`src/rtl/dual_port_ram_stream_reader.sv`:
```
// Read-side streaming engine for one port of a dual-port RAM with a registered
// address and combinational data out. A (start address, length) command is
// turned into a run of consecutive RAM reads presented on a valid/ready stream.
// Two cycles of RAM latency are covered by a small credit-controlled buffer.
module dual_port_ram_stream_reader #(
    parameter int DATA_WIDTH   = 8,
    parameter int RAM_DEPTH    = 256,
    parameter int LB_RAM_DEPTH = $clog2(RAM_DEPTH),
    parameter int LEN_WIDTH    = LB_RAM_DEPTH + 1
) (
    input  logic                    clk,
    input  logic                    rstn,
    input  logic                    cmd_valid,
    output logic                    cmd_ready,
    input  logic [LB_RAM_DEPTH-1:0] cmd_addr,
    input  logic [LEN_WIDTH-1:0]    cmd_len,
    input  logic                    abort,
    output logic [LB_RAM_DEPTH-1:0] ram_addr,
    output logic [DATA_WIDTH-1:0]   ram_din,
    output logic                    ram_wr_en,
    input  logic [DATA_WIDTH-1:0]   ram_dout,
    output logic [DATA_WIDTH-1:0]   m_data,
    output logic                    m_valid,
    input  logic                    m_ready,
    output logic                    m_last,
    output logic                    busy
);

    typedef enum logic [1:0] {
        IDLE,
        READ,
        DRAIN
    } state_t;

    localparam int BUF_DEPTH = 4;

    state_t                  state_q, state_d;
    logic [LB_RAM_DEPTH-1:0] next_addr_q, next_addr_d;
    logic [LEN_WIDTH-1:0]    remaining_q, remaining_d;
    logic [LB_RAM_DEPTH-1:0] ram_addr_q, ram_addr_d;
    logic                    p1_valid_q, p1_valid_d;
    logic                    p1_last_q, p1_last_d;
    logic                    p2_valid_q, p2_valid_d;
    logic                    p2_last_q, p2_last_d;
    logic [DATA_WIDTH-1:0]   buf_data_q [BUF_DEPTH];
    logic [DATA_WIDTH-1:0]   buf_data_d [BUF_DEPTH];
    logic                    buf_last_q [BUF_DEPTH];
    logic                    buf_last_d [BUF_DEPTH];
    logic [1:0]              wr_ptr_q, wr_ptr_d;
    logic [1:0]              rd_ptr_q, rd_ptr_d;
    logic [2:0]              count_q, count_d;

    logic [2:0] credit_used;
    logic       can_issue;
    logic       issue_last;
    logic       buf_push;
    logic       buf_pop;
    logic       cmd_fire;

    assign m_valid     = (count_q != 3'd0);
    assign m_data      = m_valid ? buf_data_q[rd_ptr_q] : '0;
    assign m_last      = m_valid & buf_last_q[rd_ptr_q];
    assign busy        = (state_q != IDLE);
    assign cmd_ready   = (state_q == IDLE) && !abort;
    assign cmd_fire    = cmd_valid && cmd_ready;
    assign ram_addr    = ram_addr_q;
    assign ram_din     = '0;
    assign ram_wr_en   = 1'b0;

    // Words buffered plus words still travelling through the RAM must never exceed
    // the buffer size, so a new read is only issued while a slot is guaranteed.
    assign credit_used = count_q + 3'(p1_valid_q) + 3'(p2_valid_q);
    assign can_issue   = (state_q == READ) && (remaining_q != '0) &&
                         (credit_used < 3'(BUF_DEPTH)) && !abort;
    assign issue_last  = (remaining_q == LEN_WIDTH'(1));
    assign buf_push    = p2_valid_q;
    assign buf_pop     = m_valid && m_ready;

    // Next-state logic: command intake, read issue, latency pipeline, buffer and abort flush.
    always_comb begin
        state_d     = state_q;
        next_addr_d = next_addr_q;
        remaining_d = remaining_q;
        ram_addr_d  = ram_addr_q;
        buf_data_d  = buf_data_q;
        buf_last_d  = buf_last_q;
        wr_ptr_d    = wr_ptr_q;
        rd_ptr_d    = rd_ptr_q;
        count_d     = count_q;

        p1_valid_d  = can_issue;
        p1_last_d   = can_issue && issue_last;
        p2_valid_d  = p1_valid_q;
        p2_last_d   = p1_last_q;

        if (buf_push) begin
            buf_data_d[wr_ptr_q] = ram_dout;
            buf_last_d[wr_ptr_q] = p2_last_q;
            wr_ptr_d             = wr_ptr_q + 2'd1;
        end
        if (buf_pop) begin
            rd_ptr_d = rd_ptr_q + 2'd1;
        end
        case ({buf_push, buf_pop})
            2'b10:   count_d = count_q + 3'd1;
            2'b01:   count_d = count_q - 3'd1;
            default: count_d = count_q;
        endcase

        case (state_q)
            IDLE: begin
                if (cmd_fire) begin
                    next_addr_d = cmd_addr;
                    remaining_d = cmd_len;
                    if (cmd_len != '0) begin
                        state_d = READ;
                    end
                end
            end
            READ: begin
                if (can_issue) begin
                    ram_addr_d  = next_addr_q;
                    next_addr_d = next_addr_q + LB_RAM_DEPTH'(1);
                    remaining_d = remaining_q - LEN_WIDTH'(1);
                    if (issue_last) begin
                        state_d = DRAIN;
                    end
                end
            end
            DRAIN: begin
                if (buf_pop && buf_last_q[rd_ptr_q]) begin
                    state_d = IDLE;
                end
            end
            default: state_d = IDLE;
        endcase

        if (abort) begin
            state_d     = IDLE;
            remaining_d = '0;
            p1_valid_d  = 1'b0;
            p1_last_d   = 1'b0;
            p2_valid_d  = 1'b0;
            p2_last_d   = 1'b0;
            wr_ptr_d    = 2'd0;
            rd_ptr_d    = 2'd0;
            count_d     = 3'd0;
        end
    end

    // State, pipeline and buffer registers with asynchronous clear.
    always_ff @(posedge clk or negedge rstn) begin
        if (!rstn) begin
            state_q     <= IDLE;
            next_addr_q <= '0;
            remaining_q <= '0;
            ram_addr_q  <= '0;
            p1_valid_q  <= 1'b0;
            p1_last_q   <= 1'b0;
            p2_valid_q  <= 1'b0;
            p2_last_q   <= 1'b0;
            buf_data_q  <= '{default: '0};
            buf_last_q  <= '{default: 1'b0};
            wr_ptr_q    <= 2'd0;
            rd_ptr_q    <= 2'd0;
            count_q     <= 3'd0;
        end else begin
            state_q     <= state_d;
            next_addr_q <= next_addr_d;
            remaining_q <= remaining_d;
            ram_addr_q  <= ram_addr_d;
            p1_valid_q  <= p1_valid_d;
            p1_last_q   <= p1_last_d;
            p2_valid_q  <= p2_valid_d;
            p2_last_q   <= p2_last_d;
            buf_data_q  <= buf_data_d;
            buf_last_q  <= buf_last_d;
            wr_ptr_q    <= wr_ptr_d;
            rd_ptr_q    <= rd_ptr_d;
            count_q     <= count_d;
        end
    end

endmodule

```
`config.mk`:
```
export PLATFORM = ihp-sg13g2
export DESIGN_NAME = dual_port_ram_stream_reader
export DESIGN_NICKNAME = d
export VERILOG_FILES = /design/src/rtl/dual_port_ram_stream_reader.sv
export SDC_FILE = /design/constraint.sdc
export NUM_CORES = 1
export LEC_CHECK = 0
export BUFFER_PORTS_ARGS = -buffer_cell sg13g2_buf_4
export CAP_MARGIN = 20
export CORE_MARGIN = 20
export CORE_UTILIZATION = 35
export DETAILED_ROUTE_END_ITERATION = 10
export SLEW_MARGIN = 25
export SYNTH_ARGS = -nofsm -noshare
export SYNTH_HDL_FRONTEND = slang
export SYNTH_SLANG_ARGS = --single-unit
```
`constraint.sdc`:
```
create_clock -name clk -period 2.75 [get_ports clk]
set_clock_uncertainty 0.1 [all_clocks]
set_input_delay 0.4125 -clock clk [delete_from_list [all_inputs] [get_ports clk]]
set_output_delay 0.4125 -clock clk [all_outputs]
set_load 0.05 [all_outputs]
```
Word level (Yosys, flattened, before mapping)
Cells that the tools add are included.

Output and inout port bits: 29. Logic and storage cells: 107. Register bits after elaboration: 74. Input bits: 30.

Reduce and logical (&&, ||, !) cells: 24. Add/sub/neg operators: 8. Eq/ne operators: 12. Muxes and demuxes: 37. $lt $le $gt $ge: 4. Bitwise operators: 3.

Operators by type and width (number): $mux W8 (6); $bwmux W32 (1); $mux W9 (3); $mux W2 (10); $pmux W9 S2 (1); $reduce_bool A9 Y1 (2); $bmux W8 S2 (1); $demux W8 S2 (1); $pmux W8 S2 (1); $ne A3 B3 Y1 const B (4); $eq A9 B1 Y1 const B (1); $logic_and A1 B1 Y1 (9); $reduce_bool A3 Y1 (3); $sub A9 B1 Y9 const B (1); $add A8 B1 Y8 const B (1); $reduce_bool A2 Y1 (4); $mux W1 (7); $add A3 B1 Y3 (2); $ge A3 B3 Y1 const B (2); $not A2 Y3 (2); $pmux W2 S3 (1); $pmux W3 S2 (1); $reduce_and A3 Y1 (2); $reduce_and A5 Y1 (1); 17 further kinds (21).

Longest topological paths before layout
Gate-level depths: netlist of run 1.

Depth after elaboration: 8. Mapped depth: 9. Mapped depth without buffers: 6.

Least setup slack after synthesis of run 1
OpenSTA, ideal clock, no wires.

Path kind: reg-to-output. From: register rd_ptr_q[0]. To: output m_data[0]. Arrival time: 1099 ps. Data required time: 2237 ps. Path slack: 1138 ps. Path buffers: 1. Stages on the path, launching flop included: 4. Path through: dfrbpq_1 -> buf_1 -> mux4_1 -> nor2b_1.

Word-level cells in the longest chain between the ends: 5.

Ends and longest elaborated chain: from (decl) (line 50) `logic [1:0] rd_ptr_q, rd_ptr_d;`; from (signal assigned) (line 179) `rd_ptr_q <= rd_ptr_d;`; $not A2 Y3 (not written as such) (line 61) `assign m_data = m_valid ? buf_data_q[rd_ptr_q] : '0;`; $bmux W8 S2 (line 61); $mux W8 (not written as such) (2 in series) (line 61); $mux W8 (line 61); to (decl) (line 22) `output logic [DATA_WIDTH-1:0] m_data,`.

Every way passes these cells. The select of a mux whose other input is x is not followed.

Final worst setup path of run 1
From: register rd_ptr_q[0]. To: output m_data[3].

The elaborated chain is that of the path after synthesis.

==> impl_metrics.csv, run 1 <==
group,metric,value,unit
pwr,totalPowerFinal,4130,uW
clock_tree,path_clk_slew,0.03,ns
sta,hold_violations,0,
sta,drv_fanout,1,
sta,setup-violations-final,0,
synth,synthTopCellsByArea,"sg13g2_dfrbpq_1, sg13g2_mux2_1, sg13g2_mux4_1",
finish,final.fill_count,1115,
sta,timing.fmax,512,MHz
pwr,fraction_of_power_spent_switching_nets,23.6,%
synth,synth_largest_type_area_fraction,52.8,%
grt,overall_fraction_of_global_route_tracks_in_use,5.17,%
worst_setup_path,type_of_the_worst_setup_path,"reg2out",
clock_tree,cts_num_sinks,74,
pwr,ir_drop,0.00409,V
clock_tree,cts_tree,"done",
synth,ys_seq_area_share,52.8,%
die,placeableCoreArea,19000,sq um
worst_setup_path,worst-path-max-fanout,8,
routing,wire_length_the_detailed_router_placed_on_metal2,6200,um
clock_tree,cts_buffers,17,
worst_setup_path,cp_num_buf_inv,2,
die,fp.dieH,180,um
sta,layout_worst_path_cycle_share,71.1,%
routing,detail_route.iter0.violations,126,
grt,grt_pass1_wl,19000,um
clock_tree,ctsResizeCount,0,
worst_setup_path,critPathTopFamily,"buffers and inverters",
worst_setup_path,worst_ep_arrival_time,1.44,ns
clock_tree,clkLatencyLatePin,0.29,ns
worst_setup_path,critical-path-max-stage-delay,0.38,ns
die,fp-row-count,36,
routing,remaining_drc_errors,0,
pwr,power.share.clock,29.9,%
die,floorplan.io_pins,59,
routing,wl_metal4,157,um
synth,synth_area_per_cell,19.5,sq um
die,die_area,32400,sq um
placed_design,io_buffer_count,49,
sta,max_slew.worst_pin.slew,0.430,ns
pwr,total_switching_power,975,uW
synth,synthXorXnorAreaFrac,1.69,%
sta,unrepaired_setup_endpoints_after_global_routing,"no",
synth,post_synthesis_compound_gate_area_fraction,9.12,%
finish,antenna_cells,0,
hold_path,timing.hold.worst.class,"reg2reg",
worst_setup_path,start_kind,"flop",
synth,syn-cell-area,6860,sq um
synth,post_synth_mux_area_share,17.7,%
grt,grt_max_degree,17,
pwr,pwr-share-seq,47.6,%
worst_setup_path,critPathCaptureType,"primary output",
routing,detail_route.wl_per_cell,27.7,um
clock_tree,clk_path_buf_depth,2,
pwr,combinational_group_share_of_total_power,22.5,%
clock_tree,ctsRootBufferMaster,"sg13g2_buf_8",
clock_tree,cts.hold.buffers_added,0,
job,drv_cap,0,
synth,postSynthRegisterBits,74,
finish,most-common-layout-cells,"sg13g2_dfrbpq_1, sg13g2_buf_4, sg13g2_mux2_1",
finish,layout_commonest_cell,"sg13g2_dfrbpq_1",
worst_setup_path,crit_path_cell_trace,"buf_1 > mux4_1 > nor2b_1 > buf_4",
synth,ys.warnings.count,1,
pwr,internal-power,3160,uW
synth,synthDominantAreaCellType,"sg13g2_dfrbpq_1",
finish,layout.nets,462,
routing,firstDrtPassIters,4,
pwr,p_leak,0.725,uW
synth,main_combinational_cell_family_by_area_after_synthesis,"multiplexers",
routing,routed-wl-metal3,5730,um
routing,totalWireLength,12100,um
pwr,cellPowerDensity,493,nW/um^2
routing,drtAntennaViolNets,0,
clock_tree,number_of_levels_in_the_clock_h_tree,4,
worst_setup_path,worst-endpoint-required,2.24,ns
routing,post_drt_via_cell_ratio,6.11,
finish,final_layout_size_suffix_gt1_share,16.7,%
die,chipWidth,180,um
worst_setup_path,crit_path_top_delay_cell,"sg13g2_buf_1",
finish,area_growth_syn_to_layout,22.3,%
run_status,outcome,"finished, violations left",
sta,final_period_minus_worst_setup_slack,1.95,ns
routing,highest_layer_used_for_signal_routing,"Metal4",
synth,netlist_instances,352,
clock_tree,post_cts.repair.setup_buffers,0,
grt,initial_antenna_violation_count,0,
synth,synthSimpleGateAreaFrac,13.7,%
grt,grt_remaining_overflow,0,
placed_design,place_hpwl,9270,um
sta,drv_slew,0,
die,well_tap_count,0,
sta,setup-tns-final,0,ns
placed_design,gp_routability_congestion,0.517,
grt,grt_pass1_vias,2953,
synth,count_of_cell_types_in_the_netlist,34,
run_status,violations,"max-fanout violations",
routing,dr_total_vias,2663,
die,initial_standard_cell_utilization_of_the_core,36.1,%
sta,timing.max_slew.rel_slack,82.8,%
power by group through the flow:
stage          logic, uW  registers (uW)  clock network, uW
3_3_place_gp         928            1980                  0
3_5_place_dp         933            1980                  0
6_report             930            1970               1230
4_1_cts              938            1970               1250
5_1_grt             1000            2000               1290
2_1_floorplan        623            2020                  0
worst register-to-register path, stage delays in order, from the launching register on:
cell,delay [ns]
sg13g2_dfrbpq_1,0.20
sg13g2_buf_1,0.13
sg13g2_nor3_1,0.36
sg13g2_nor2_1,0.21
sg13g2_nand2_1,0.10
sg13g2_a22oi_1,0.07
sg13g2_o21ai_1,0.15
sg13g2_mux2_1,0.19
cells in the mapped netlist:
cell type and n:
sg13g2_a21o_1 4, sg13g2_buf_4 2, sg13g2_xnor2_1 5, sg13g2_tielo 1, sg13g2_a21oi_1 18, sg13g2_a22oi_1 5
sg13g2_or2_1 2, sg13g2_nand4_1 5, sg13g2_buf_8 2, sg13g2_nor2_1 24, sg13g2_mux4_1 9, sg13g2_dfrbpq_1 74
sg13g2_nor2_2 1, sg13g2_inv_1 13, sg13g2_mux2_1 48, sg13g2_nand2_1 16, sg13g2_nor4_1 1, sg13g2_nor4_2 1
sg13g2_nor3_2 1, sg13g2_buf_1 24, sg13g2_nor2b_1 17, sg13g2_a221oi_1 1, sg13g2_xor2_1 3, sg13g2_nand3b_1 3
sg13g2_buf_2 1, sg13g2_nand3_1 8, sg13g2_and2_2 1, sg13g2_and2_1 8, sg13g2_nor3_1 10, sg13g2_and3_1 1
sg13g2_nand2b_1 6, sg13g2_and4_1 1, sg13g2_a21oi_2 3, sg13g2_o21ai_1 33
sequential cells by signal, summed over array words and instances (netlist names):
| signal | flops |
|---|---|
| count_q | 3 |
| buf_data_q | 32 |
| buf_push | 1 |
| rd_ptr_q | 2 |
| ram_addr | 8 |
| p1_valid_q | 1 |
| wr_ptr_q | 2 |
| remaining_q | 9 |
| state_q | 2 |
| buf_last_q | 4 |
| p1_last_q | 1 |
| p2_last_q | 1 |
| next_addr_q | 8 |
area by class of cell:
class	instances	area, sq um	area share (%)
clock buffer	17	749	8.93
clock inverter	6	32.7	0.389
inverter	13	70.8	0.843
multi-input combinational	235	2900	34.5
sequential	74	3630	43.2
tie	9	65.3	0.778
timing repair buffer	82	951	11.3
routing by layer:
metal   vias to the layer above  global-route usage (%)
Metal2                     1187                    12.2
Metal5                        -                       0
Metal4                        0                       0
Metal3                       27                    8.84
Metal1                     1449                       -
logic make-up after synthesis:
group | count (synthesis)
XOR/XNOR | 8
other | 1
flip-flops | 74
AND/OR/NAND/NOR | 106
AO/OA/AOI/OAI | 64
buffers and inverters | 42
multiplexers | 57
path summary, 6_finish.rpt:
| check | startpoint | end | slack (ns) | cells after the start |
|---|---|---|---|---|
| max in group asynchronous | rstn | buf_data_q[21] | 1.57 | 4 |
| hold / removal | p1_last_q | p2_last_q | 0.16 | 1 |
| min in group asynchronous | rstn | ram_addr[5] | 0.23 | 1 |
| setup reg to reg | count_q[0] | state_q[0] | 1.13 | 7 |
| setup / recovery | rd_ptr_q[0] | m_data[3] | 0.80 | 4 |
| hold reg to reg | p1_last_q | p2_last_q | 0.16 | 1 |
stage by stage:
step	setup WS (ns)	std cells	utilization [%]	area, sq um	hold WS (ns)
floorplan	1.14	360	-	6920	0.146
global placement	1.03	413	40.0	7610	0.151
detailed placement	1.00	413	40.0	7610	0.150
CTS	0.774	436	44.2	8390	0.170
global route	0.694	436	44.2	8390	0.175
finish	0.795	436	44.2	8390	0.164
Note: power is estimated with default switching activity, not from simulation.
==> run 2, diff against run 1 <==
Settings changed: ABC_AREA set to 1.
Clock period 2.75 ns to 1.7 ns, I/O delays scaled along.
==> impl_metrics.csv, run 2 <==
group,metric,value,unit
run_status,outcome,"finished, violations left",
run_status,violations,"max-fanout violations",
hold_path,timing.hold.worst.class,"in2async",
finish,number_of_flip_flops_in_the_largest_register,32,
synth,netlist_instances,488,
worst_setup_path,critical-path-max-stage-delay,0.20,ns
sta,unrepaired_setup_endpoints_after_global_routing,"no",
finish,area_growth_syn_to_layout,23.1,%
job,drv_cap,0,
clock_tree,cts_buffers,17,
grt,overall_fraction_of_global_route_tracks_in_use,5.65,%
pwr,p_leak,0.719,uW
worst_setup_path,worst-path-max-fanout,8,
worst_setup_path,worst-r2r-setup-slack,0.18,ns
routing,post_drt_via_cell_ratio,5.84,
worst_setup_path,critical_path.reg2reg.startpoint,"remaining_q[0]",
sta,setup-tns-final,0,ns
synth,synthTopCellsByArea,"sg13g2_dfrbpq_1, sg13g2_nand2_1, sg13g2_o21ai_1",
synth,synthDominantAreaCellType,"sg13g2_dfrbpq_1",
synth,synth_area_per_cell,14.5,sq um
placed_design,gp_routability_congestion,0.511,
clock_tree,cts.hold.buffers_added,0,
routing,dr_total_vias,3423,
die,fp-row-count,36,
clock_tree,cts_tree,"done",
finish,max_flop_register,"buf_data_q",
routing,totalWireLength,13300,um
routing,remaining_drc_errors,0,
worst_setup_path,worst-endpoint-required,1.34,ns
synth,ys.warnings.count,1,
worst_setup_path,type_of_the_worst_setup_path,"reg2out",
routing,firstDrtPassIters,4,
clock_tree,path_clk_slew,0.03,ns
placed_design,place_hpwl,10200,um
sta,layout_worst_path_cycle_share,90.6,%
pwr,cellPowerDensity,853,nW/um^2
sta,drv_fanout,1,
synth,postSynthRegisterBits,74,
finish,layout_commonest_cell,"sg13g2_nand2_1",
worst_setup_path,crit_path_top_delay_cell,"sg13g2_buf_1",
worst_setup_path,regToRegEndpoint,"ram_addr[5]",
clock_tree,clkLatencyLatePin,0.29,ns
synth,syn-cell-area,7070,sq um
grt,grt_max_degree,17,
sta,setup-violations-final,0,
die,placeableCoreArea,19300,sq um
worst_setup_path,crit_path_cell_trace,"inv_1 > buf_1 > nand3_1 > a21oi_1 > buf_4",
finish,most-common-layout-cells,"sg13g2_nand2_1, sg13g2_o21ai_1, sg13g2_dfrbpq_1",
die,chipWidth,182,um
die,die_area,33200,sq um
clock_tree,cts_num_sinks,74,
finish,layout.nets,612,
die,initial_standard_cell_utilization_of_the_core,36.7,%
sta,max_slew.worst_pin.slew,0.370,ns
synth,most_frequent_cell_after_synthesis,"sg13g2_nand2_1",
finish,biggestRegsByFlops,"buf_data_q: 32 flops, remaining_q: 9 flops",
routing,drtAntennaViolNets,0,
synth,dominantRegCellSynth,"sg13g2_dfrbpq_1",
worst_setup_path,critPathCaptureType,"primary output",
sta,final_period_minus_worst_setup_slack,1.54,ns
finish,final_layout_size_suffix_gt1_share,13.8,%
sta,timing.fmax,650,MHz
grt,initial_antenna_violation_count,0,
clock_tree,clk_path_buf_depth,2,
synth,count_of_cell_types_in_the_netlist,30,
sta,timing.max_slew.rel_slack,85.2,%
routing,detail_route.wl_per_cell,22.7,um
synth,yosys-top-cells-count,"sg13g2_nand2_1, sg13g2_o21ai_1, sg13g2_dfrbpq_1",
sta,drv_slew,0,
worst_setup_path,worst_ep_arrival_time,1.18,ns
pwr,ir_drop,0.0105,V
die,well_tap_count,0,
grt,grt_remaining_overflow,0,
finish,antenna_cells,0,
routing,detail_route.iter0.violations,141,
worst_setup_path,worst-r2r-cell-count,8,
pwr,totalPowerFinal,7430,uW
synth,ys_seq_area_share,51.3,%
grt,grt_pass1_wl,21600,um
worst_setup_path,start_kind,"flop",
die,floorplan.io_pins,59,
sta,hold_violations,0,
clock_tree,ctsRootBufferMaster,"sg13g2_buf_8",
synth,synth_largest_type_area_fraction,51.3,%
grt,grt_pass1_vias,3560,
die,fp.dieH,182,um
clock_tree,number_of_levels_in_the_clock_h_tree,4,
placed_design,io_buffer_count,49,
[run 2: cell count changes in the layout (fill, tap and decap cells not counted), moves of 12 or more]
| cell | previous run | this run |
|---|---|---|
| sg13g2_nand2b_1 | 6 | 19 |
| sg13g2_nand3_1 | 8 | 38 |
| sg13g2_mux2_1 | 48 | 2 |
| sg13g2_inv_1 | 19 | 54 |
| sg13g2_nand2_1 | 16 | 104 |
| sg13g2_buf_1 | 33 | 45 |
| sg13g2_a21oi_1 | 18 | 32 |
| sg13g2_o21ai_1 | 33 | 77 |
[run 2: cells by family (layout without fill, tap and decap cells)]
family / Yosys count / after routing / share of synthesized area, %
buf+inv: 81 / 171 / 7.91
compound gates: 115 / 115 / 15.0
simple gates: 210 / 210 / 24.1
mux: 2 / 2 / 0.513
other cells: 1 / 9 / 0.103
xor+xnor: 5 / 5 / 1.03
flops: 74 / 74 / 51.3
[run 2: per-stage QoR]
stage | utilization [%] | instance area, sq um | hold WS (ns) | setup WS [ns] | cells
2_1_floorplan | - | 7130 | 0.146 | 0.274 | 496
3_3_place_gp | 40.9 | 7890 | 0.149 | 0.268 | 559
3_5_place_dp | 40.9 | 7890 | 0.150 | 0.164 | 559
4_1_cts | 45.0 | 8670 | 0.0589 | 0.00619 | 582
5_1_grt | 45.2 | 8700 | 0.0529 | 0.00960 | 586
6_report | 45.2 | 8700 | 0.0725 | 0.161 | 586
[run 2: area by class of cell]
cell class	instances	area, sq um
multi-input cells	332	2880
fillers	1169	10600
clock inverters	6	32.7
inverters	51	287
flip-flops and latches	74	3630
clock buffers	17	749
tie cells	9	65.3
repair buffers	97	1070
[run 2: worst max path at each step]
| stage | startpoint | to | cells past startpoint |
|---|---|---|---|
| final | rd_ptr_q[1] | m_data[5] | 5 |
| after global routing | remaining_q[1] | ram_addr[7] | 9 |
| after CTS | rd_ptr_q[0] | m_data[5] | 6 |
| after detailed placement | remaining_q[0] | next_addr_q[5] | 9 |
| after global placement | remaining_q[0] | next_addr_q[5] | 9 |
| after floorplan | abort | next_addr_q[3] | 9 |
[run 2: timing repair]
item / 4_1_cts / 5_1_grt
gates resized for setup: 0 / 3
setup endpoints to repair: 0 / 10
setup buffers: 0 / 4
[run 2: power by group]
group / internal (uW) / total (uW) / switching [uW]
registers: 3020 / 3260 / 237
logic: 810 / 2160 / 1350
clock network: 1420 / 2000 / 586
[run 2: critical path: cells and delay by family (launching register included)]
family / cells / cell delay (ns)
buffers and inverters: 3 / 0.43
AND/OR/NAND/NOR: 1 / 0.15
flip-flops: 1 / 0.19
AO/OA/AOI/OAI: 1 / 0.12
[run 2: per-layer routing]
metal	vias up	GRT usage, %	routed length (um)
Metal5	-	0	0
Metal4	0	0.0539	207
Metal3	50	9.57	6300
Metal2	1548	13.4	6820
Metal1	1825	-	-
==> run 3, diff against run 2 <==
Settings changed: CORE_UTILIZATION 35 to 45, PLACE_DENSITY set to 0.69.
==> impl_metrics.csv, run 3 (synthesis gave the netlist of run 2 again) <==
group,metric,value,unit
sta,drv_fanout,1,
placed_design,dp.cells,560,
pwr,p_leak,0.468,uW
worst_setup_path,worst-r2r-setup-slack,0.24,ns
routing,totalWireLength,13300,um
finish,final_layout_size_suffix_gt1_share,14.4,%
sta,setup-violations-final,0,
worst_setup_path,worst_ep_arrival_time,1.21,ns
placed_design,io_buffer_count,49,
pwr,ir_drop,0.0118,V
clock_tree,clk_path_buf_depth,2,
hold_path,holdPathStages,3,
hold_path,hold_path.startpoint,"ram_dout[4]",
routing,post_drt_via_cell_ratio,5.89,
grt,grt_pass1_wl,21300,um
die,fp.dieH,165,um
sta,drv_slew,0,
worst_setup_path,type_of_the_worst_setup_path,"reg2out",
finish,area_growth_syn_to_layout,18.3,%
sta,unrepaired_setup_endpoints_after_global_routing,"no",
finish,most-common-layout-cells,"sg13g2_nand2_1, sg13g2_o21ai_1, sg13g2_dfrbpq_1",
die,fp-row-count,32,
clock_tree,cts_num_sinks,74,
clock_tree,cts_tree,"done",
finish,post_layout_nonfiller_instances,585,
finish,biggestRegsByFlops,"buf_data_q: 32 flops, remaining_q: 9 flops",
routing,firstDrtPassIters,4,
sta,final_period_minus_worst_setup_slack,1.56,ns
clock_tree,path_clk_slew,0.03,ns
sta,hold_violations,0,
clock_tree,post_cts.repair.setup_buffers,0,
finish,final_cell_area,8360,sq um
die,die_area,27300,sq um
placed_design,place_hpwl,10000,um
sta,max_slew.worst_pin.slew,0.335,ns
clock_tree,number_of_levels_in_the_clock_h_tree,4,
finish,regArea,3630,sq um
run_status,outcome,"finished, violations left",
routing,drtAntennaViolNets,0,
job,drv_cap,0,
die,initial_standard_cell_utilization_of_the_core,46.8,%
routing,dr_total_vias,3443,
sta,fin_hold_ws,0.0555,ns
finish,antenna_cells,0,
routing,detail_route.wl_per_cell,22.7,um
placed_design,gp_routability_congestion,0.520,
die,chipWidth,165,um
clock_tree,ctsRootBufferMaster,"sg13g2_buf_4",
finish,final.fill_count,857,
finish,multi_input_area,2880,sq um
routing,remaining_drc_errors,0,
clock_tree,clkLatencyLatePin,0.33,ns
clock_tree,cts_buffers,17,
sta,timing.fmax,640,MHz
worst_setup_path,worst-path-max-fanout,8,
worst_setup_path,worst-endpoint-required,1.34,ns
die,well_tap_count,0,
finish,layout_commonest_cell,"sg13g2_nand2_1",
placed_design,placed_area,7900,sq um
routing,detail_route.iter0.violations,225,
finish,number_of_flip_flops_in_the_largest_register,32,
finish,max_flop_register,"buf_data_q",
die,floorplan.io_pins,59,
worst_setup_path,start_kind,"flop",
grt,initial_antenna_violation_count,0,
grt,grt_max_degree,17,
hold_path,timing.hold.worst.class,"in2reg",
worst_setup_path,critPathCaptureType,"primary output",
worst_setup_path,worst-r2r-cell-count,8,
pwr,cellPowerDensity,792,nW/um^2
grt,overall_fraction_of_global_route_tracks_in_use,6.89,%
worst_setup_path,critical_path.reg2reg.startpoint,"remaining_q[0]",
sta,layout_worst_path_cycle_share,91.9,%
sta,setup-tns-final,0,ns
die,placeableCoreArea,15100,sq um
run_status,violations,"max-fanout violations",
grt,grt_remaining_overflow,0,
finish,layout.nets,611,
worst_setup_path,regToRegEndpoint,"ram_addr[0]",
grt,grt_pass1_vias,3512,
hold_path,min_to,"buf_data_q[12]",
sta,timing.max_slew.rel_slack,86.6,%
-- run 3: where the power goes --
group          internal (uW)  switching, uW
clock                    719            483
combinational            802           1360
sequential              3020            239
total                   4540           2080
-- run 3: cell type report --
type | count | area share, %
Tie cell | 9 | 0.781
Timing Repair Buffer | 96 | 12.9
Multi-Input combinational cell | 332 | 34.4
Clock inverter | 6 | 0.391
Sequential cell | 74 | 43.3
Inverter | 51 | 3.45
Clock buffer | 17 | 4.69
-- run 3: layer usage --
| layer | global-route usage (%) | routed length [um] |
|---|---|---|
| Metal2 | 17.4 | 7120 |
| Metal3 | 10.8 | 5890 |
| Metal4 | 0 | 277 |
| Metal5 | 0 | 0 |
-- run 3: critical path, cell delays in order (launching register included) --
cell             delay (ns)
sg13g2_dfrbpq_1        0.23
sg13g2_inv_2           0.10
sg13g2_buf_2           0.14
sg13g2_a21oi_1         0.09
sg13g2_o21ai_1         0.06
sg13g2_a21oi_1         0.09
sg13g2_buf_4           0.15
-- run 3: worst max path at each step --
| stage | startpoint | to | cells after the start |
|---|---|---|---|
| after global placement | remaining_q[0] | ram_addr[0] | 8 |
| after global routing | rd_ptr_q[0] | m_data[6] | 6 |
| final | rd_ptr_q[0] | m_data[1] | 6 |
| after CTS | rd_ptr_q[0] | m_last | 6 |
| after detailed placement | remaining_q[0] | ram_addr[0] | 8 |
| after floorplan | abort | next_addr_q[3] | 9 |
-- run 3: timing repair --
item                                   in CTS  in global routing
setup endpoints to repair                   0                  9
hold buffers                                2                  0
gates resized for setup                     0                  5
endpoints found under the hold margin       5                  0
-- run 3: metrics by stage --
stage | utilization, % | worst slack (ns) | power, uW
after floorplan | - | 0.274 | 4740
after global placement | 52.3 | 0.303 | 5370
after detailed placement | 52.3 | 0.245 | 5420
after CTS | 55.3 | 0.0224 | 6650
after global routing | 55.4 | 0.0251 | 6980
final | 55.4 | 0.137 | 6620
